This design was run with a modified .lib file in place of the original IHP SG13G2 PDK's. Gate delays, capacitances and power were changed (see the excerpt below), so these are not the results of the original IHP SG13G2. The PDK's .lef, .gds and wire RC files are unchanged.

===== config.mk =====
export PLATFORM = ihp-sg13g2
export DESIGN_NAME = seven_seg_scanner
export DESIGN_NICKNAME = d
export VERILOG_FILES = /design/src/rtl/seven_seg_pkg.sv /design/src/rtl/seven_seg_scanner_bcd_to_seg.sv /design/src/rtl/seven_seg_scanner.sv
export SDC_FILE = /design/constraint.sdc
export NUM_CORES = 1
export LEC_CHECK = 0
export BUFFER_PORTS_ARGS = -buffer_cell sg13g2_buf_2
export CELL_PAD_IN_SITES_DETAIL_PLACEMENT = 0
export CELL_PAD_IN_SITES_GLOBAL_PLACEMENT = 1
export CORE_UTILIZATION = 43
export CTS_BUF_LIST = sg13g2_buf_4
export DETAILED_ROUTE_END_ITERATION = 7
export GPL_TIMING_DRIVEN = 0
export LIB_FILES = /design/modified/sg13g2_stdcell_typ_1p20V_25C.lib
export PLACE_DENSITY = 0.86
export RECOVER_POWER = 50
export SLEW_MARGIN = 30
export SYNTH_ARGS = -nofsm -noshare
export SYNTH_HDL_FRONTEND = slang
export SYNTH_SLANG_ARGS = --single-unit

===== constraint.sdc =====
create_clock -name clk -period 1.2 [get_ports clk]
set_input_delay 0.12 -clock clk [delete_from_list [all_inputs] [get_ports clk]]
set_output_delay 0.12 -clock clk [all_outputs]
set_load 0.02 [all_outputs]

===== src/rtl/seven_seg_pkg.sv =====
// seven_seg_pkg: shared segment patterns, digit index type and prescaler helper for the display scanner
package seven_seg_pkg;

    localparam logic [6:0] SEG_0     = 7'h40;
    localparam logic [6:0] SEG_1     = 7'h79;
    localparam logic [6:0] SEG_2     = 7'h24;
    localparam logic [6:0] SEG_3     = 7'h30;
    localparam logic [6:0] SEG_4     = 7'h19;
    localparam logic [6:0] SEG_5     = 7'h12;
    localparam logic [6:0] SEG_6     = 7'h02;
    localparam logic [6:0] SEG_7     = 7'h78;
    localparam logic [6:0] SEG_8     = 7'h00;
    localparam logic [6:0] SEG_9     = 7'h10;
    localparam logic [6:0] SEG_DASH  = 7'h3F;
    localparam logic [6:0] SEG_BLANK = 7'h7F;
    localparam logic [3:0] ANODES_OFF = 4'b1111;

    typedef logic [1:0] digit_idx_t;

    // Clock cycles spent on each digit before advancing to the next one.
    function automatic int tick_div(input int clk_freq, input int digit_hz);
        return clk_freq / digit_hz;
    endfunction

endpackage


===== src/rtl/seven_seg_scanner_bcd_to_seg.sv =====
// bcd_to_seg: BCD nibble to active-low {g..a} pattern; non-BCD codes show a dash
module bcd_to_seg
    import seven_seg_pkg::*;
(
    input  logic [3:0] nibble,
    output logic [6:0] pattern
);

    // Pure lookup; A-F fall through to the dash so bad counter data is visible.
    always_comb begin
        pattern = SEG_DASH;
        case (nibble)
            4'd0: pattern = SEG_0;
            4'd1: pattern = SEG_1;
            4'd2: pattern = SEG_2;
            4'd3: pattern = SEG_3;
            4'd4: pattern = SEG_4;
            4'd5: pattern = SEG_5;
            4'd6: pattern = SEG_6;
            4'd7: pattern = SEG_7;
            4'd8: pattern = SEG_8;
            4'd9: pattern = SEG_9;
            default: pattern = SEG_DASH;
        endcase
    end

endmodule


===== src/rtl/seven_seg_scanner.sv =====
// seven_seg_scanner: multiplexes four BCD digits onto the shared active-low segment lines.
// Define LEADING_ZERO_BLANK_EN to blank leading zero digits (digit 0 is always shown).
module seven_seg_scanner
    import seven_seg_pkg::*;
#(
    parameter int CLK_FREQ = 100000000,
    parameter int DIGIT_HZ = 1000
) (
    input  logic        clk,
    input  logic        init_regs_n,
    input  logic [15:0] disp_value,
    input  logic [3:0]  dp_mask,
    input  logic        display_on,
    output logic [3:0]  an,
    output logic [6:0]  seg,
    output logic        dp
);

    localparam int TICK_DIV = tick_div(CLK_FREQ, DIGIT_HZ);
    localparam int PW = $clog2(TICK_DIV);

    logic [PW-1:0] presc;
    digit_idx_t    idx;
    digit_idx_t    idx_nxt;
    logic [15:0]   snap;
    logic [15:0]   snap_nxt;
    logic [3:0]    dps;
    logic [3:0]    dps_nxt;
    logic [3:0]    nib;
    logic [6:0]    pat;
    logic          tick;
    logic          blank;

    assign tick = presc == PW'(TICK_DIV - 1);

    // Values the registers take on a tick: next digit, and a fresh snapshot only on the 3->0 wrap.
    always_comb begin
        idx_nxt  = idx + 2'd1;
        snap_nxt = (idx == 2'd3) ? disp_value : snap;
        dps_nxt  = (idx == 2'd3) ? dp_mask : dps;
        nib      = snap_nxt[{idx_nxt, 2'b00} +: 4];
`ifdef LEADING_ZERO_BLANK_EN
        blank    = (idx_nxt == 2'd3 && snap_nxt[15:12] == 4'h0) ||
                   (idx_nxt == 2'd2 && snap_nxt[15:8] == 8'h00) ||
                   (idx_nxt == 2'd1 && snap_nxt[15:4] == 12'h000);
`else
        blank    = 1'b0;
`endif
    end

    bcd_to_seg u_bcd_to_seg (
        .nibble  (nib),
        .pattern (pat)
    );

    // Free-running prescaler producing one tick every TICK_DIV cycles.
    always_ff @(posedge clk or negedge init_regs_n) begin
        if (!init_regs_n) presc <= '0;
        else              presc <= tick ? '0 : presc + 1'b1;
    end

    // Digit index, frame snapshot and outputs all move together on the tick so an/seg/dp never skew.
    always_ff @(posedge clk or negedge init_regs_n) begin
        if (!init_regs_n) begin
            idx  <= 2'd3;
            snap <= 16'h0000;
            dps  <= 4'h0;
            an   <= ANODES_OFF;
            seg  <= SEG_BLANK;
            dp   <= 1'b1;
        end else if (tick) begin
            idx  <= idx_nxt;
            snap <= snap_nxt;
            dps  <= dps_nxt;
            an   <= (display_on && !blank) ? ~(4'b0001 << idx_nxt) : ANODES_OFF;
            seg  <= blank ? SEG_BLANK : pat;
            dp   <= blank | ~dps_nxt[idx_nxt];
        end
    end

endmodule


===== ihp-sg13g2_excerpts/config.mk =====
# From ihp-sg13g2/config.mk (excerpt)
# The design's config.mk overrides what is set with ?=.
export DONT_USE_CELLS += \
sg13g2_lgcp_1 \
sg13g2_sighold \
sg13g2_slgcp_1 \
sg13g2_dfrbp_2
export IO_PLACER_V ?= Metal2
export IO_PLACER_H ?= Metal3
export CORE_MARGIN ?= 17.5
export PLACE_DENSITY ?= 0.65
export MIN_ROUTING_LAYER    ?= Metal2
export MAX_ROUTING_LAYER    ?= Metal5

===== ihp-sg13g2_excerpts/tech.lef =====
# From ihp-sg13g2/lef/sg13g2_tech.lef (excerpt)
LAYER Metal1
  TYPE ROUTING ;
  DIRECTION HORIZONTAL ;
  PITCH 0.42 ;
  WIDTH 0.16 ;
END Metal1
LAYER Metal2
  TYPE ROUTING ;
  DIRECTION VERTICAL ;
  PITCH 0.48 ;
  WIDTH 0.20 ;
END Metal2
LAYER Metal3
  TYPE ROUTING ;
  DIRECTION HORIZONTAL ;
  PITCH 0.42 ;
  WIDTH 0.20 ;
END Metal3
LAYER Metal4
  TYPE ROUTING ;
  DIRECTION VERTICAL ;
  PITCH 0.48 ;
  WIDTH 0.20 ;
END Metal4
LAYER Metal5
  TYPE ROUTING ;
  DIRECTION HORIZONTAL ;
  PITCH 0.42 ;
  WIDTH 0.20 ;
END Metal5
# From ihp-sg13g2/lef/sg13g2_stdcell.lef (excerpt)
SITE CoreSite
  CLASS CORE ;
  SIZE 0.48 BY 3.78 ;
END CoreSite

===== ihp-sg13g2_excerpts/setRC.tcl =====
# From ihp-sg13g2/setRC.tcl (excerpt)
# Resistance in kohm and capacitance in pF, per um of wire. Final timing uses extracted values instead.
set_layer_rc -layer Metal2 -resistance 2.53519E-03 -capacitance 1.69121E-04
set_layer_rc -layer Metal3 -resistance 1.54329E-03 -capacitance 1.82832E-04
set_layer_rc -layer Metal4 -resistance 6.31424E-04 -capacitance 1.66454E-04
set_layer_rc -layer Metal5 -resistance 6.84051E-04 -capacitance 8.57431E-05
set_wire_rc -signal -resistance 2.07259E-03 -capacitance 1.73072E-04
set_wire_rc -clock -resistance 2.48603E-03 -capacitance 1.44812E-04

===== ihp-sg13g2_excerpts/modified/cells.lib =====
/* modified .lib (not the original values) */
/* Excerpt of the modified library that the flow read. Cells: for some kinds of gate, the type with
   the most instances after synthesis (run 1). Some cells of the worst setup path after synthesis
   (run 1) are included. Delay tables are given for some arcs of that path, cut to the rows and
   columns near its slews and loads. Where several tables fit an arc's edges, the slowest sets its
   delay; tables that set no delay on this path are left out. Further tables are examples, with
   their first few index points only. Other cells, attributes and tables are omitted. */
/* /design/modified/sg13g2_stdcell_typ_1p20V_25C.lib (modified) */
library (sg13g2_stdcell_typ_1p20V_25C) {
  delay_model : table_lookup;
  capacitive_load_unit (1,pf);
  leakage_power_unit : "1pW";
  time_unit : "1ns";
  voltage_unit : "1V";
  nom_voltage : 1.2;
  power_lut_template (POWER_7x7ds1) {
    variable_1 : input_transition_time;
    variable_2 : total_output_net_capacitance;
  }
  lu_table_template (TIMING_DELAY_7x7ds1) {
    variable_1 : input_net_transition;
    variable_2 : total_output_net_capacitance;
  }
  power_lut_template (passive_POWER_7x1ds1) {
    variable_1 : input_transition_time;
  }
  cell (sg13g2_a21oi_1) {
    area : 9.072;
    cell_leakage_power : 51.5147;
    pin (Y) {
      direction : "output";
      function : "!((A1*A2)+B1)";
      max_capacitance : 0.3;
      timing () {
        related_pin : "A1";
        timing_sense : negative_unate;
        timing_type : combinational;
        cell_rise (TIMING_DELAY_7x7ds1) {
          index_1 ("0.0186, 0.0966");
          index_2 ("0.001, 0.0234, 0.039");
          values ( \
            "0.0351826, 0.134027, 0.201552", \
            "0.0544859, 0.158371, 0.226214" \
          );
        }
      }
    }
    pin (A1) {
      direction : "input";
      capacitance : 0.00421949;
      rise_capacitance : 0.00418029;
      fall_capacitance : 0.00425869;
    }
    pin (A2) {
      direction : "input";
      capacitance : 0.00426929;
      rise_capacitance : 0.00433415;
      fall_capacitance : 0.00420442;
    }
    pin (B1) {
      direction : "input";
      capacitance : 0.00402961;
      rise_capacitance : 0.00412832;
      fall_capacitance : 0.00393091;
    }
  }
  cell (sg13g2_and2_1) {
    area : 9.072;
    cell_leakage_power : 79.8138;
    pin (X) {
      direction : "output";
      function : "(A*B)";
      max_capacitance : 0.3;
    }
    pin (A) {
      direction : "input";
      capacitance : 0.0029748;
      rise_capacitance : 0.00297691;
      fall_capacitance : 0.00297267;
    }
    pin (B) {
      direction : "input";
      capacitance : 0.00296726;
      rise_capacitance : 0.00302971;
      fall_capacitance : 0.00290481;
    }
  }
  cell (sg13g2_and4_2) {
    area : 16.3296;
    pin (X) {
      direction : "output";
      function : "(A*B*C*D)";
      max_capacitance : 0.6;
      timing () {
        related_pin : "B";
        timing_sense : positive_unate;
        timing_type : combinational;
        cell_rise (TIMING_DELAY_7x7ds1) {
          index_1 ("0.0186, 0.0966, 0.174");
          index_2 ("0.001, 0.0468");
          values ( \
            "0.15429, 0.252806", \
            "0.184907, 0.28336", \
            "0.210926, 0.310494" \
          );
        }
      }
    }
    pin (A) {
      direction : "input";
      capacitance : 0.00277719;
      rise_capacitance : 0.00276699;
      fall_capacitance : 0.00278741;
    }
    pin (B) {
      direction : "input";
      capacitance : 0.00291632;
      rise_capacitance : 0.00296211;
      fall_capacitance : 0.00287054;
    }
    pin (C) {
      direction : "input";
      capacitance : 0.00291376;
      rise_capacitance : 0.00297038;
      fall_capacitance : 0.00285713;
    }
    pin (D) {
      direction : "input";
      capacitance : 0.00292161;
      rise_capacitance : 0.00298924;
      fall_capacitance : 0.00285397;
    }
  }
  cell (sg13g2_buf_1) {
    area : 7.2576;
    cell_leakage_power : 81.6346;
    pin (X) {
      direction : "output";
      function : "A";
      max_capacitance : 0.3;
    }
    pin (A) {
      direction : "input";
      capacitance : 0.00244446;
      rise_capacitance : 0.00247615;
      fall_capacitance : 0.00241277;
    }
  }
  cell (sg13g2_buf_4) {
    area : 14.5152;
    pin (X) {
      direction : "output";
      function : "A";
      max_capacitance : 1.2;
      timing () {
        related_pin : "A";
        timing_sense : positive_unate;
        timing_type : combinational;
        cell_fall (TIMING_DELAY_7x7ds1) {
          index_1 ("0.0186, 0.0966");
          index_2 ("0.001, 0.0936");
          values ( \
            "0.0593224, 0.120314", \
            "0.0948528, 0.156802" \
          );
        }
      }
    }
    pin (A) {
      direction : "input";
      capacitance : 0.00399832;
      rise_capacitance : 0.00416794;
      fall_capacitance : 0.00382872;
    }
  }
  cell (sg13g2_dfrbpq_1) {
    area : 48.9888;
    cell_leakage_power : 428.833;
    pin (Q) {
      direction : "output";
      function : "IQ";
      max_capacitance : 0.3;
      timing () {
        related_pin : "CLK";
        timing_sense : non_unate;
        timing_type : rising_edge;
        cell_rise (TIMING_DELAY_7x7ds1) {
          index_1 ("0.0186, 0.0966, 0.174");
          index_2 ("0.001, 0.0234, 0.039");
          values ( \
            "0.0984766, 0.13958, 0.166869", \
            "0.122146, 0.163612, 0.190974", \
            "0.138318, 0.179707, 0.207063" \
          );
        }
      }
    }
    pin (CLK) {
      direction : "input";
      capacitance : 0.00293586;
      rise_capacitance : 0.00314751;
      fall_capacitance : 0.00268893;
      internal_power () {
        rise_power (passive_POWER_7x1ds1) {
          index_1 ("0.0186, 0.0966, 0.174");
          values ( \
            "0.010384, 0.0100209, 0.0100457" \
          );
        }
      }
    }
    pin (D) {
      direction : "input";
      capacitance : 0.0015048;
      rise_capacitance : 0.0014941;
      fall_capacitance : 0.0015155;
    }
    pin (RESET_B) {
      direction : "input";
      capacitance : 0.00539186;
      rise_capacitance : 0.00540239;
      fall_capacitance : 0.00538308;
    }
    ff (IQ,IQN) {
      clear : "RESET_B'";
      clocked_on : "CLK";
      next_state : "D";
    }
  }
  cell (sg13g2_inv_1) {
    area : 5.4432;
    cell_leakage_power : 51.6626;
    pin (Y) {
      direction : "output";
      function : "!(A)";
      max_capacitance : 0.3;
      timing () {
        related_pin : "A";
        timing_sense : negative_unate;
        timing_type : combinational;
        cell_rise (TIMING_DELAY_7x7ds1) {
          index_1 ("0.0186, 0.0966, 0.174");
          index_2 ("0.001, 0.0234");
          values ( \
            "0.0150122, 0.0619747", \
            "0.0290784, 0.0929867", \
            "0.0361053, 0.117552" \
          );
        }
      }
    }
    pin (A) {
      direction : "input";
      capacitance : 0.00295347;
      rise_capacitance : 0.00300678;
      fall_capacitance : 0.00290018;
    }
  }
  cell (sg13g2_mux2_1) {
    area : 18.144;
    cell_leakage_power : 115.779;
    pin (X) {
      direction : "output";
      function : "(!S*A0)+(S*A1)";
      max_capacitance : 0.3;
      timing () {
        related_pin : "S";
        timing_sense : negative_unate;
        timing_type : combinational;
        when : "(A0 * !A1)";
        cell_fall (TIMING_DELAY_7x7ds1) {
          index_1 ("0.0186, 0.0966");
          index_2 ("0.001, 0.0234, 0.039");
          values ( \
            "0.145537, 0.214918, 0.252852", \
            "0.180592, 0.249897, 0.287958" \
          );
        }
      }
      internal_power () {
        related_pin : "S";
        rise_power (POWER_7x7ds1) {
          index_1 ("0.0186, 0.0966");
          index_2 ("0.001, 0.0234");
          values ( \
            "0.00744295, 0.00775504", \
            "0.00736805, 0.00766432" \
          );
        }
      }
    }
    pin (A0) {
      direction : "input";
      capacitance : 0.00375374;
      rise_capacitance : 0.00381106;
      fall_capacitance : 0.00369641;
    }
    pin (A1) {
      direction : "input";
      capacitance : 0.00389422;
      rise_capacitance : 0.00395132;
      fall_capacitance : 0.00383713;
    }
    pin (S) {
      direction : "input";
      capacitance : 0.00681792;
      rise_capacitance : 0.0068804;
      fall_capacitance : 0.00675544;
    }
  }
  cell (sg13g2_nand2_2) {
    area : 10.8864;
    pin (Y) {
      direction : "output";
      function : "!(A*B)";
      max_capacitance : 0.6;
      timing () {
        related_pin : "B";
        timing_sense : negative_unate;
        timing_type : combinational;
        cell_fall (TIMING_DELAY_7x7ds1) {
          index_1 ("0.0186, 0.0966");
          index_2 ("0.001, 0.0468");
          values ( \
            "0.026161, 0.103884", \
            "0.0447373, 0.132719" \
          );
        }
      }
    }
    pin (A) {
      direction : "input";
      capacitance : 0.00698952;
      rise_capacitance : 0.00710528;
      fall_capacitance : 0.00687379;
    }
    pin (B) {
      direction : "input";
      capacitance : 0.00714141;
      rise_capacitance : 0.00744039;
      fall_capacitance : 0.00684244;
    }
  }
  cell (sg13g2_nand3_1) {
    area : 9.072;
    cell_leakage_power : 71.4915;
    pin (Y) {
      direction : "output";
      function : "!(A*B*C)";
      max_capacitance : 0.3;
    }
    pin (A) {
      direction : "input";
      capacitance : 0.00359971;
      rise_capacitance : 0.00364467;
      fall_capacitance : 0.00355475;
    }
    pin (B) {
      direction : "input";
      capacitance : 0.00376186;
      rise_capacitance : 0.00389364;
      fall_capacitance : 0.00363009;
    }
    pin (C) {
      direction : "input";
      capacitance : 0.00372396;
      rise_capacitance : 0.00387531;
      fall_capacitance : 0.00357261;
    }
  }
  cell (sg13g2_nor2_1) {
    area : 7.2576;
    cell_leakage_power : 70.485;
    pin (Y) {
      direction : "output";
      function : "!(A+B)";
      max_capacitance : 0.3;
    }
    pin (A) {
      direction : "input";
      capacitance : 0.00367922;
      rise_capacitance : 0.00364474;
      fall_capacitance : 0.00371371;
    }
    pin (B) {
      direction : "input";
      capacitance : 0.00353206;
      rise_capacitance : 0.00362125;
      fall_capacitance : 0.00344286;
    }
  }
  cell (sg13g2_nor3_2) {
    area : 16.3296;
    pin (Y) {
      direction : "output";
      function : "!(A+B+C)";
      max_capacitance : 0.6;
      timing () {
        related_pin : "C";
        timing_sense : negative_unate;
        timing_type : combinational;
        cell_rise (TIMING_DELAY_7x7ds1) {
          index_1 ("0.0186, 0.0966, 0.174");
          index_2 ("0.0468, 0.078");
          values ( \
            "0.19775, 0.304792", \
            "0.220614, 0.328215", \
            "0.244489, 0.352046" \
          );
        }
      }
    }
    pin (A) {
      direction : "input";
      capacitance : 0.00696922;
      rise_capacitance : 0.00688963;
      fall_capacitance : 0.00704882;
    }
    pin (B) {
      direction : "input";
      capacitance : 0.00695968;
      rise_capacitance : 0.00695768;
      fall_capacitance : 0.00696166;
    }
    pin (C) {
      direction : "input";
      capacitance : 0.00674194;
      rise_capacitance : 0.00694921;
      fall_capacitance : 0.00653465;
    }
  }
  cell (sg13g2_o21ai_1) {
    area : 9.072;
    cell_leakage_power : 63.32;
    pin (Y) {
      direction : "output";
      function : "!((A1+A2)*B1)";
      max_capacitance : 0.3;
      timing () {
        related_pin : "A1";
        timing_sense : negative_unate;
        timing_type : combinational;
        cell_rise (TIMING_DELAY_7x7ds1) {
          index_1 ("0.0186, 0.0966");
          index_2 ("0.001, 0.0234");
          values ( \
            "0.0601573, 0.201264", \
            "0.0858135, 0.230429" \
          );
        }
      }
    }
    pin (A1) {
      direction : "input";
      capacitance : 0.00330412;
      rise_capacitance : 0.0033949;
      fall_capacitance : 0.00321334;
    }
    pin (A2) {
      direction : "input";
      capacitance : 0.00327379;
      rise_capacitance : 0.00345699;
      fall_capacitance : 0.00309059;
    }
    pin (B1) {
      direction : "input";
      capacitance : 0.00314544;
      rise_capacitance : 0.00323363;
      fall_capacitance : 0.00305725;
    }
  }
  cell (sg13g2_or3_1) {
    area : 12.7008;
    cell_leakage_power : 60.9615;
    pin (X) {
      direction : "output";
      function : "(A+B+C)";
      max_capacitance : 0.3;
      timing () {
        related_pin : "A";
        timing_sense : positive_unate;
        timing_type : combinational;
        cell_fall (TIMING_DELAY_7x7ds1) {
          index_1 ("0.0186, 0.0966");
          index_2 ("0.001, 0.0234");
          values ( \
            "0.0904162, 0.141378", \
            "0.108782, 0.159849" \
          );
        }
      }
    }
    pin (A) {
      direction : "input";
      capacitance : 0.0025164;
      rise_capacitance : 0.00252667;
      fall_capacitance : 0.00250615;
    }
    pin (B) {
      direction : "input";
      capacitance : 0.0024518;
      rise_capacitance : 0.00248745;
      fall_capacitance : 0.00241615;
    }
    pin (C) {
      direction : "input";
      capacitance : 0.00233099;
      rise_capacitance : 0.00242441;
      fall_capacitance : 0.00223758;
    }
  }
  cell (sg13g2_xnor2_1) {
    area : 14.5152;
    cell_leakage_power : 163.604;
    pin (Y) {
      direction : "output";
      function : "!(A^B)";
      max_capacitance : 0.3;
      timing () {
        related_pin : "A";
        timing_sense : non_unate;
        timing_type : combinational;
        cell_rise (TIMING_DELAY_7x7ds1) {
          index_1 ("0.0186, 0.0966");
          index_2 ("0.001, 0.0234, 0.039");
          values ( \
            "0.0315497, 0.108121, 0.160281", \
            "0.0475239, 0.126778, 0.17915" \
          );
        }
      }
      internal_power () {
        related_pin : "B";
        rise_power (POWER_7x7ds1) {
          index_1 ("0.0186, 0.0966, 0.174");
          index_2 ("0.001, 0.0234, 0.039");
          values ( \
            "0.00668191, 0.00665414, 0.00650255", \
            "0.00639867, 0.0065311, 0.00649892", \
            "0.00640336, 0.00654281, 0.00649662" \
          );
        }
      }
    }
    pin (A) {
      direction : "input";
      capacitance : 0.0075332;
      rise_capacitance : 0.00757767;
      fall_capacitance : 0.00748872;
    }
    pin (B) {
      direction : "input";
      capacitance : 0.00681834;
      rise_capacitance : 0.00684688;
      fall_capacitance : 0.00678979;
    }
  }
}

# results with the modified .lib
# The excerpt's cells in the synthesized netlist (run 1)
[synth_cell_usage]
columns = ["cell", "count", "total_area_um2"]
rows = [
  ["dfrbpq_1", 46, 2253.5],
  ["mux2_1", 16, 290.3],
  ["inv_1", 16, 87.1],
  ["nor2_1", 15, 108.9],
  ["xnor2_1", 10, 145.2],
  ["nand3_1", 10, 90.7],
  ["o21ai_1", 8, 72.6],
  ["a21oi_1", 4, 36.3],
  ["and2_1", 4, 36.3],
  ["buf_1", 3, 21.8],
  ["nor3_2", 2, 32.7],
  ["or3_1", 2, 25.4],
  ["and4_2", 1, 16.3],
  ["buf_4", 1, 14.5],
  ["nand2_2", 1, 10.9],
  ["other types (15)", 46, 647.7],
  ["total", 185, 3890.0],
]

# Slew, load and delay along the worst setup path after synthesis (run 1)
# Ideal clock, no wire load.
[synth_launch]
path_kind = "register to register"
launch_clk_at_ns = 0.0000
[synth_path_arcs]
columns = ["cell", "arc", "edges", "in_slew_ns", "load_pF", "arc_delay_ns", "out_arrival_ns"]
rows = [
  ["dfrbpq_1", "CLK to Q", "rise to rise", 0.0000, 0.0177, 0.1234, 0.1234],
  ["and4_2", "B to X", "rise to rise", 0.0512, 0.0244, 0.2173, 0.3408],
  ["nand2_2", "B to Y", "rise to fall", 0.0830, 0.0096, 0.0576, 0.3984],
  ["or3_1", "A to X", "fall to fall", 0.0381, 0.0038, 0.1014, 0.4998],
  ["buf_4", "A to X", "fall to fall", 0.0255, 0.0151, 0.0718, 0.5716],
  ["nor3_2", "C to Y", "fall to rise", 0.0256, 0.0507, 0.2131, 0.7847],
  ["buf_8", "A to X", "rise to rise", 0.2717, 0.0659, 0.1597, 0.9444],
  ["mux2_1", "S to X", "rise to fall", 0.0525, 0.0015, 0.1624, 1.1068],
]
[synth_capture]
arrival_ns = 1.1068
required_time_ns = 1.1230
path_slack_ns = 0.0162

# results with the modified .lib
==> metrics, run 1 <==
fillers=474; global routing's busiest layer=Metal2; ANT cells=0; Commonest cells post-synth=dfrbpq_1, inv_1, mux2_1; vias in the first global route=between 1500 and 2000; Total Nets Final=roughly 270; DR WL/cell=24.6 um; initial antenna violation count=0; Iter 0 DRT Violations=45; area grow syn2layout=15.8%; Final Max Slew Viols=0; Worst EP arrival=1.28 ns; r2r startpoint=presc[1]$_DFF_PN0_; GRT Metal3 Usage=under 10%; critical path's slowest cell=and4_2; # DRC=0; Synth Flop Type=dfrbpq_1; crit-path cells=and4_2 -> nand2_2 -> or3_1 -> buf_4 -> nor3_2 -> buf_8 -> buf_8 -> mux2_1; CP delay by family, top=simple AND/OR/NAND/NOR gates; first-pass GRT wire length=9.84 mm; crit path kind=reg2reg; Syn Inst Count=185; Via density=5.78; tap cell count=0; layout cell share with drive strength beyond 1=18.4%; R2R cell count=8; CTS tree=built; pins over their fanout limit=0; Skew-Pair Late Insertion Delay=0.22 ns; TritonCTS Buffers=9; CP max FO=8; FMAX=883 MHz; Final Hold Vio Count=0; Setup crit start=presc[1]$_DFF_PN0_; core area=0.00858 sq mm; max incr delay on CP=0.19 ns; Worst Skew=0.00459 ns; post-layout min period=about 1.1 ns; status=finished, final reports clean; hold path cells=2; Initial Util=45.3%; Routed Metal4 length=12 um; Metal3 WL=3.04 mm; max_cap viols=0; die width=130 um; site row count=24; drt total wl=6.16 mm; die height=130 um; cell count after placement=232; PD cells=a little under 600 mW/mm^2; R2R setup slack=0.07 ns; Placer Congestion=0.499; unique cell type count in the Yosys netlist=30; I/O pin cnt=35; flops & latches, synth=46; fin util=52.5%; HP Start=disp_value[14]; Worst slew margin=between 90% and 100%; IO Port Bufs=34; detailed-route via count=between 1000 and 1500; transition time of the tightest slew-check pin=0.239 ns; syn avg cell area=between 20 and 25 sq um; GRT Util Overall=5.31%; largest net degree at the start of global routing=9; worst vdd ir=5080 uV; Worst Path Required=1.35 ns; TritonCTS Sinks=46; cell mode on critical path=buf_8; RSZ-0062 raised after global routing=false; Hold Path End=snap[14]$_DFFE_PN0P_; Finished Layout Cells=250; Final Cycle Share=94.4%; Max clock buf depth=2; GR Layer Usage Metal2=12.9%; H-tree depth=3; leakage=146 nW; clk slew on worst S/H paths=roughly 0.04 ns; Cell Area, Synth=between 0.003 and 0.004 sq mm; final setup violation count=0; DP Wirelength=4.74 mm; syn_nets=208; Worst setup EP type=flop; Metal4 Usage GRT=0%; Synth top area share=57.9%; DR pass1 iterations=4; Routed Metal2 length=3.10 mm; Yosys top cell by area=dfrbpq_1; CP startpoint kind=flop; worst hold path type=in2reg; worst r2r dst=snap[7]$_DFFE_PN0P_; Overflow after GRT=0; most frequent cell after synthesis=dfrbpq_1; synth top area cells=dfrbpq_1, mux2_1, mux4_1, xnor2_1, xor2_1; Synth Warn #=1; sequential-to-total area share from yosys stat=57.9%; clock root buffer master=buf_4; die area=0.0169 sq mm; number of buffers and inverters on the critical path=3; Antenna Nets Post-Route=0
==> cell usage in the layout (no fill, tap or decap), types with 6 or more instances in the layout <==
cell      count
dfrbpq_1     45
buf_1        28
buf_2        27
inv_1        18
mux2_1       16
nor2_1       15
buf_4        12
nand3_1      10
xnor2_1      10
xor2_1        8
o21ai_1       8
nand2_1       7
nor3_1        6
==> where the power goes <==
group | internal, W | switching (W)
combinational | 0.0000408 | 0.0000577
clock | 0.000285 | 0.000341
sequential | 0.00190 | 0.00000155
total | 0.00223 | 0.000400
==> how the worst max path moves through the flow <==
stage,slack (ns),to,depth (start not counted)
6_report,0.07,snap[7]$_DFFE_PN0P_,8
4_1_cts,0.02,seg[0]$_DFFE_PN1P_,7
3_3_place_gp,-0.12,snap[7]$_DFFE_PN0P_,7
2_1_floorplan,0.02,snap[6]$_DFFE_PN0P_,7
3_5_place_dp,-0.40,snap[7]$_DFFE_PN0P_,8
5_1_grt,0.02,snap[13]$_DFFE_PN0P_,8
==> layout make-up <==
type	instances	area [sq um]	share of cell area, %
sequential	46	2260	50.1
multi-input combinational	117	1480	32.9
timing repair buffer	54	470	10.4
clock buffer	9	131	2.90
inverter	16	87.1	1.93
buffer	6	68.9	1.53
clock inverter	2	10.9	0.242
==> state kept, by name, summed over array words and instances (netlist names) <==
| register | flops |
|---|---|
| an | 4 |
| dps | 3 |
| dp | 1 |
| presc | 17 |
| seg | 7 |
| idx | 2 |
| snap | 12 |
==> timing repair <==
| action | CTS | global route |
|---|---|---|
| hold buffers | 0 | 0 |
| pin swaps | 2 | 1 |
| setup buffers | 5 | 2 |
| resized for setup | 6 | 5 |
| setup endpoints to repair | 30 | 20 |
==> layer usage <==
layer	share of wire, %	vias to the layer above
Metal5	0	-
Metal4	0.19	0
Metal3	49	6
Metal2	50	630
Metal1	-	808
==> stage by stage <==
stage | cell area (sq um) | total power [W] | worst slack (ns) | TNS, ns | hold WS [ns]
floorplan | 3890 | 0.00196 | 0.0162 | 0 | 0.160
global placement | 4200 | 0.00202 | -0.121 | -1.16 | 0.166
detailed placement | 4290 | 0.00202 | -0.399 | -4.41 | 0.169
CTS | 4490 | 0.00265 | 0.0194 | 0 | 0.0610
global route | 4500 | 0.00270 | 0.0151 | 0 | 0.0478
finish | 4500 | 0.00263 | 0.0677 | 0 | 0.0679
==> logic make-up (layout without fill, tap and decap cells) <==
group / after synthesis / after routing / share of synthesized area (%)
muxes: 21 / 21 / 12.4
buffers and inverters: 22 / 87 / 4.01
DFF: 46 / 46 / 57.9
AOI/OAI and AO/OA: 16 / 16 / 4.06
and+or+nand+nor: 62 / 62 / 14.9
xor gates and xnor gates: 18 / 18 / 6.72
(Power assumes the default switching activity.)
==> run 2: changes to the inputs <==
- CORE_UTILIZATION: 43 -> 40
- PLACE_DENSITY: 0.86 -> 0.81
# results with the modified .lib
==> metrics, run 2 (same netlist as run 1, synthesis figures left out) <==
status=finished, final reports clean; largest net degree at the start of global routing=9; die width=134 um; hold_ws=0.0689 ns; CP startpoint kind=flop; TritonCTS Buffers=9; most frequent cells in the layout=dfrbpq_1, buf_2, buf_1; die area=between 0.015 and 0.02 sq mm; clock root buffer master=buf_4; Worst setup EP type=flop; fillers=535; PD cells=580 mW/mm^2; core area=~0.009 sq mm; GRT Util Overall=roughly 5.2%; DR WL/cell=24.8 um; Final Cycle Share=94.2%; Initial Util=42.0%; layout cell share with drive strength beyond 1=18.7%; Hold Buf Count CTS=0; ANT cells=0; Worst Skew=0.00702 ns; detailed-route via count=1472; die height=134 um; site row count=25; cell count after placement=between 200 and 250; I/O pin cnt=35; crit path kind=reg2reg; DP Wirelength=4.78 mm; TritonCTS Sinks=46; RSZ-0062 raised after global routing=false; Skew-Pair Late Insertion Delay=0.22 ns; most common cell after layout, fill and taps aside=dfrbpq_1; transition time of the tightest slew-check pin=0.250 ns; CTS tree=built; vias in the first global route=1694; Iter 0 DRT Violations=69; Via density=5.86; max_cap viols=0; max reg flops=17; first-pass GRT wire length=10.1 mm; Overflow after GRT=0; Total Nets Final=274; Max clock buf depth=2; worst hold path type=in2reg; post-layout min period=roughly 1.1 ns; drt total wl=6.24 mm; IO Port Bufs=34; worst vdd ir=3440 uV; leakage=165 nW; Worst slew margin=90.0%; Worst EP arrival=1.27 ns; total power=0.00262 W; area grow syn2layout=16.1%; # DRC=0; Top reg by flops=presc; H-tree depth=3; Antenna Nets Post-Route=0; FMAX=about 880 MHz; largest registers=presc: 17 flops, snap: 12 flops, seg: 7 flops; Final Hold Vio Count=0; Worst Path Required=1.34 ns; pins over their fanout limit=0; Final Max Slew Viols=0; clk slew on worst S/H paths=0.05 ns; tap cell count=0; CP max FO=6; Finished Layout Cells=251; Placer Congestion=0.494; DR pass1 iterations=5; final setup violation count=0; initial antenna violation count=0
run 2: cell count changes in the layout (fill, tap and decap cells not counted), sizes merged:
cell  before  now
buf       69   70
run 2: final cells by class:
| cell class | instances | area (sq um) | share of cell area, % |
|---|---|---|---|
| flip-flops and latches | 46 | 2250 | 49.9 |
| multi-input cells | 117 | 1480 | 32.8 |
| repair buffers | 55 | 486 | 10.8 |
| clock buffers | 9 | 131 | 2.89 |
| inverters | 16 | 87.1 | 1.93 |
| plain buffers | 6 | 68.9 | 1.53 |
| clock inverters | 2 | 10.9 | 0.241 |
run 2: power breakdown:
part           internal, W  total [W]  switching, W
sequential         0.00190    0.00190    0.00000151
combinational    0.0000430   0.000102     0.0000589
clock             0.000285   0.000614      0.000329
run 2: metrics by stage:
stage / setup slack (ns) / utilization, % / TNS [ns] / cell area, sq um
floorplan: 0.0162 / - / 0 / 3890
global placement: -0.112 / 45.4 / -1.02 / 4200
detailed placement: -0.384 / 46.5 / -3.81 / 4300
CTS: 0.0123 / 49.0 / 0 / 4530
global route: 0.00234 / 48.8 / 0 / 4520
finish: 0.0695 / 48.8 / 0 / 4520
run 2: critical path, stage by stage (launching register included):
cell and delay, ns:
dfrbpq_1 0.14, and4_2 0.20, nand2_2 0.06, or3_1 0.10, buf_4 0.08, nor3_2 0.11
buf_2 0.17, mux2_1 0.19
run 2: worst paths after layout:
| check | start | end | slack [ns] | depth (start not counted) |
|---|---|---|---|---|
| max | presc[1]$_DFF_PN0_ | dps[1]$_DFFE_PN0P_ | 0.07 | 7 |
| min | disp_value[5] | snap[5]$_DFFE_PN0P_ | 0.07 | 2 |
| max reg2reg | presc[1]$_DFF_PN0_ | dps[1]$_DFFE_PN0P_ | 0.07 | 7 |
| min reg2reg | presc[3]$_DFF_PN0_ | presc[3]$_DFF_PN0_ | 0.18 | 1 |
| max in group asynchronous | init_regs_n | snap[8]$_DFFE_PN0P_ | 0.37 | 5 |
| min in group asynchronous | init_regs_n | seg[6]$_DFFE_PN1P_ | 0.12 | 2 |
run 2: timing repair:
| action | in CTS | in global routing |
|---|---|---|
| setup endpoints to repair | 23 | 20 |
| gates resized for setup | 7 | 2 |
| pin swaps | 2 | 2 |
| setup buffers | 7 | 0 |
run 2: per-layer routing:
layer | GRT usage (%) | routed length [um] | vias to the layer above
Metal3 | 8.78 | 2900 | 24
Metal4 | 0 | 87 | 2
Metal1 | - | - | 806
Metal2 | 12.2 | 3250 | 640
Metal5 | 0 | 7 | -
==> run 3: changes to the inputs <==
- SYNTH_HIERARCHICAL: not set -> 1
# results with the modified .lib
==> metrics, run 3 <==
Worst Skew=0.00486 ns; CP max FO=8; largest net degree at the start of global routing=9; DP Wirelength=4.75 mm; first-pass GRT wire length=10.1 mm; Cell Area, Synth=0.00412 sq mm; transition time of the tightest slew-check pin=around 0.24 ns; Synth Warn #=4; setup TNS=0 ns; ANT cells=0; vias in the first global route=1688; post-layout min period=1.14 ns; Overflow after GRT=0; most frequent cells in the layout=dfrbpq_1, buf_2, inv_1; Worst slew margin=90.5%; cell mode on critical path=buf_4; largest registers=presc: 17 flops, snap: 12 flops, seg: 7 flops; worst hold path type=in2reg; area grow syn2layout=16.5%; Yosys top cell by area=dfrbpq_1; die width=136 um; die height=136 um; pins over their fanout limit=0; Iter 0 DRT Violations=70; Setup WS post-layout=0.0611 ns; flops & latches, synth=46; TritonCTS Sinks=46; Syn Inst Count=198; site row count=26; TritonCTS Buffers=9; layout cell share with drive strength beyond 1=26.0%; crit-path cells=and4_1 -> buf_4 -> nand2_2 -> nor2_2 -> buf_8 -> buf_2 -> buf_4 -> mux2_1; tap cell count=0; Via density=roughly 5.7; syn avg cell area=roughly 21 sq um; Synth Flop Type=dfrbpq_1; worst vdd ir=3360 uV; DR pass1 iterations=4; Top reg by flops=presc; initial antenna violation count=0; H-tree depth=3; Max clock buf depth=2; Antenna Nets Post-Route=0; drt total wl=6.38 mm; number of buffers and inverters on the critical path=4; sequential-to-total area share from yosys stat=a little over half; most common cell after layout, fill and taps aside=dfrbpq_1; Placer Congestion=0.504; die area=0.0186 sq mm; final setup violation count=0; status=finished, final reports clean; Final Max Slew Viols=0; clock root buffer master=buf_4; R2R setup slack=0.06 ns; DR WL/cell=23.7 um; max incr delay on CP=0.18 ns; Synth top area share=54.7%; core area=0.00991 sq mm; cell count after placement=244; synth top area cells=dfrbpq_1, mux2_1, mux4_1, xnor2_1, inv_1; max_cap viols=0; max reg flops=17; PD cells=556 mW/mm^2; detailed-route via count=approximately 1500; CP delay by family, top=buffers and inverters; fillers=587; most frequent cell after synthesis=dfrbpq_1; Initial Util=41.6%; IO Port Bufs=34; post-place setup slack=-0.469 ns; Worst Path Required=1.35 ns; Total Nets Final=287; CTS tree=built; GRT Util Overall=4.99%; Commonest cells post-synth=dfrbpq_1, inv_1, mux2_1; critical path's slowest cell=mux2_1; leakage=176 nW; I/O pin cnt=35; unique cell type count in the Yosys netlist=31; CP startpoint kind=flop; # DRC=0; clk slew on worst S/H paths=0.05 ns; Finished Layout Cells=269; Final Hold Vio Count=0; crit path kind=reg2reg; syn_nets=221; Skew-Pair Late Insertion Delay=0.22 ns; Worst setup EP type=flop; Final Cycle Share=94.9%; FMAX=878 MHz; Worst EP arrival=1.29 ns
run 3: changes by cell type in the layout (fill, tap and decap cells not counted), moves of 5 or more:
cell,delta
mux2_2,+5
mux2_1,+5
inv_1,+15
buf_1,-10
buf_2,+8
nor2_1,-5
run 3: area by class of cell:
type	count	area, sq um	share of cell area (%)
buffer	6	87.1	1.82
clock buffer	9	131	2.72
clock inverter	7	38.1	0.794
inverter	26	142	2.95
multi-input combinational	119	1620	33.7
sequential	46	2260	47.1
timing repair buffer	56	521	10.9
run 3: logic make-up (layout without fill, tap and decap cells):
kind of cell | after synthesis | in the layout | share of synthesized area [%]
AND/OR/NAND/NOR | 57 | 57 | 13.6
buffers and inverters | 33 | 104 | 6.26
multiplexers | 31 | 31 | 16.3
flip-flops | 46 | 46 | 54.7
XOR/XNOR | 17 | 17 | 5.99
AO/OA/AOI/OAI | 14 | 14 | 3.17
run 3: final timing paths:
path                               startpoint                  end  depth (start not counted)
max                        presc[0]$_DFF_PN0_    an[1]$_DFFE_PN1P_                          8
min                             disp_value[8]  snap[8]$_DFFE_PN0P_                          2
max reg2reg                presc[0]$_DFF_PN0_    an[1]$_DFFE_PN1P_                          8
min reg2reg                presc[1]$_DFF_PN0_   presc[1]$_DFF_PN0_                          1
max in group asynchronous         init_regs_n   dps[3]$_DFFE_PN0P_                          3
min in group asynchronous         init_regs_n   seg[4]$_DFFE_PN1P_                          2
run 3: power by group:
group	total [W]	switching [W]	internal, W
Combinational	0.0000954	0.0000564	0.0000390
Sequential	0.00193	0	0.00193
Clock	0.000647	0.000351	0.000296
Total	0.00267	0.000408	0.00226
run 3: per-stage QoR:
| step | util (%) | power, W | hold WS (ns) | instance area (sq um) |
|---|---|---|---|---|
| floorplan | - | 0.00199 | 0.167 | 4130 |
| global placement | 44.8 | 0.00204 | 0.174 | 4430 |
| detailed placement | 45.6 | 0.00205 | 0.178 | 4520 |
| CTS | 47.9 | 0.00269 | 0.0581 | 4750 |
| global route | 48.4 | 0.00276 | 0.0452 | 4800 |
| finish | 48.4 | 0.00267 | 0.0698 | 4800 |
run 3: routing by layer:
metal   GRT usage (%)  routed length (um)  vias to the layer above
Metal5              0                   0                        -
Metal4              0                  23                        0
Metal3           8.23                2930                       10
Metal2           12.1                3430                      666
Metal1              -                   -                      858
run 3: what timing repair did:
item | 4_1_cts | 5_1_grt
gates resized for setup | 16 | 3
endpoints found under the setup margin | 30 | 13
setup buffers | 4 | 6
hold buffers | 0 | 0
pin swaps | 1 | 1
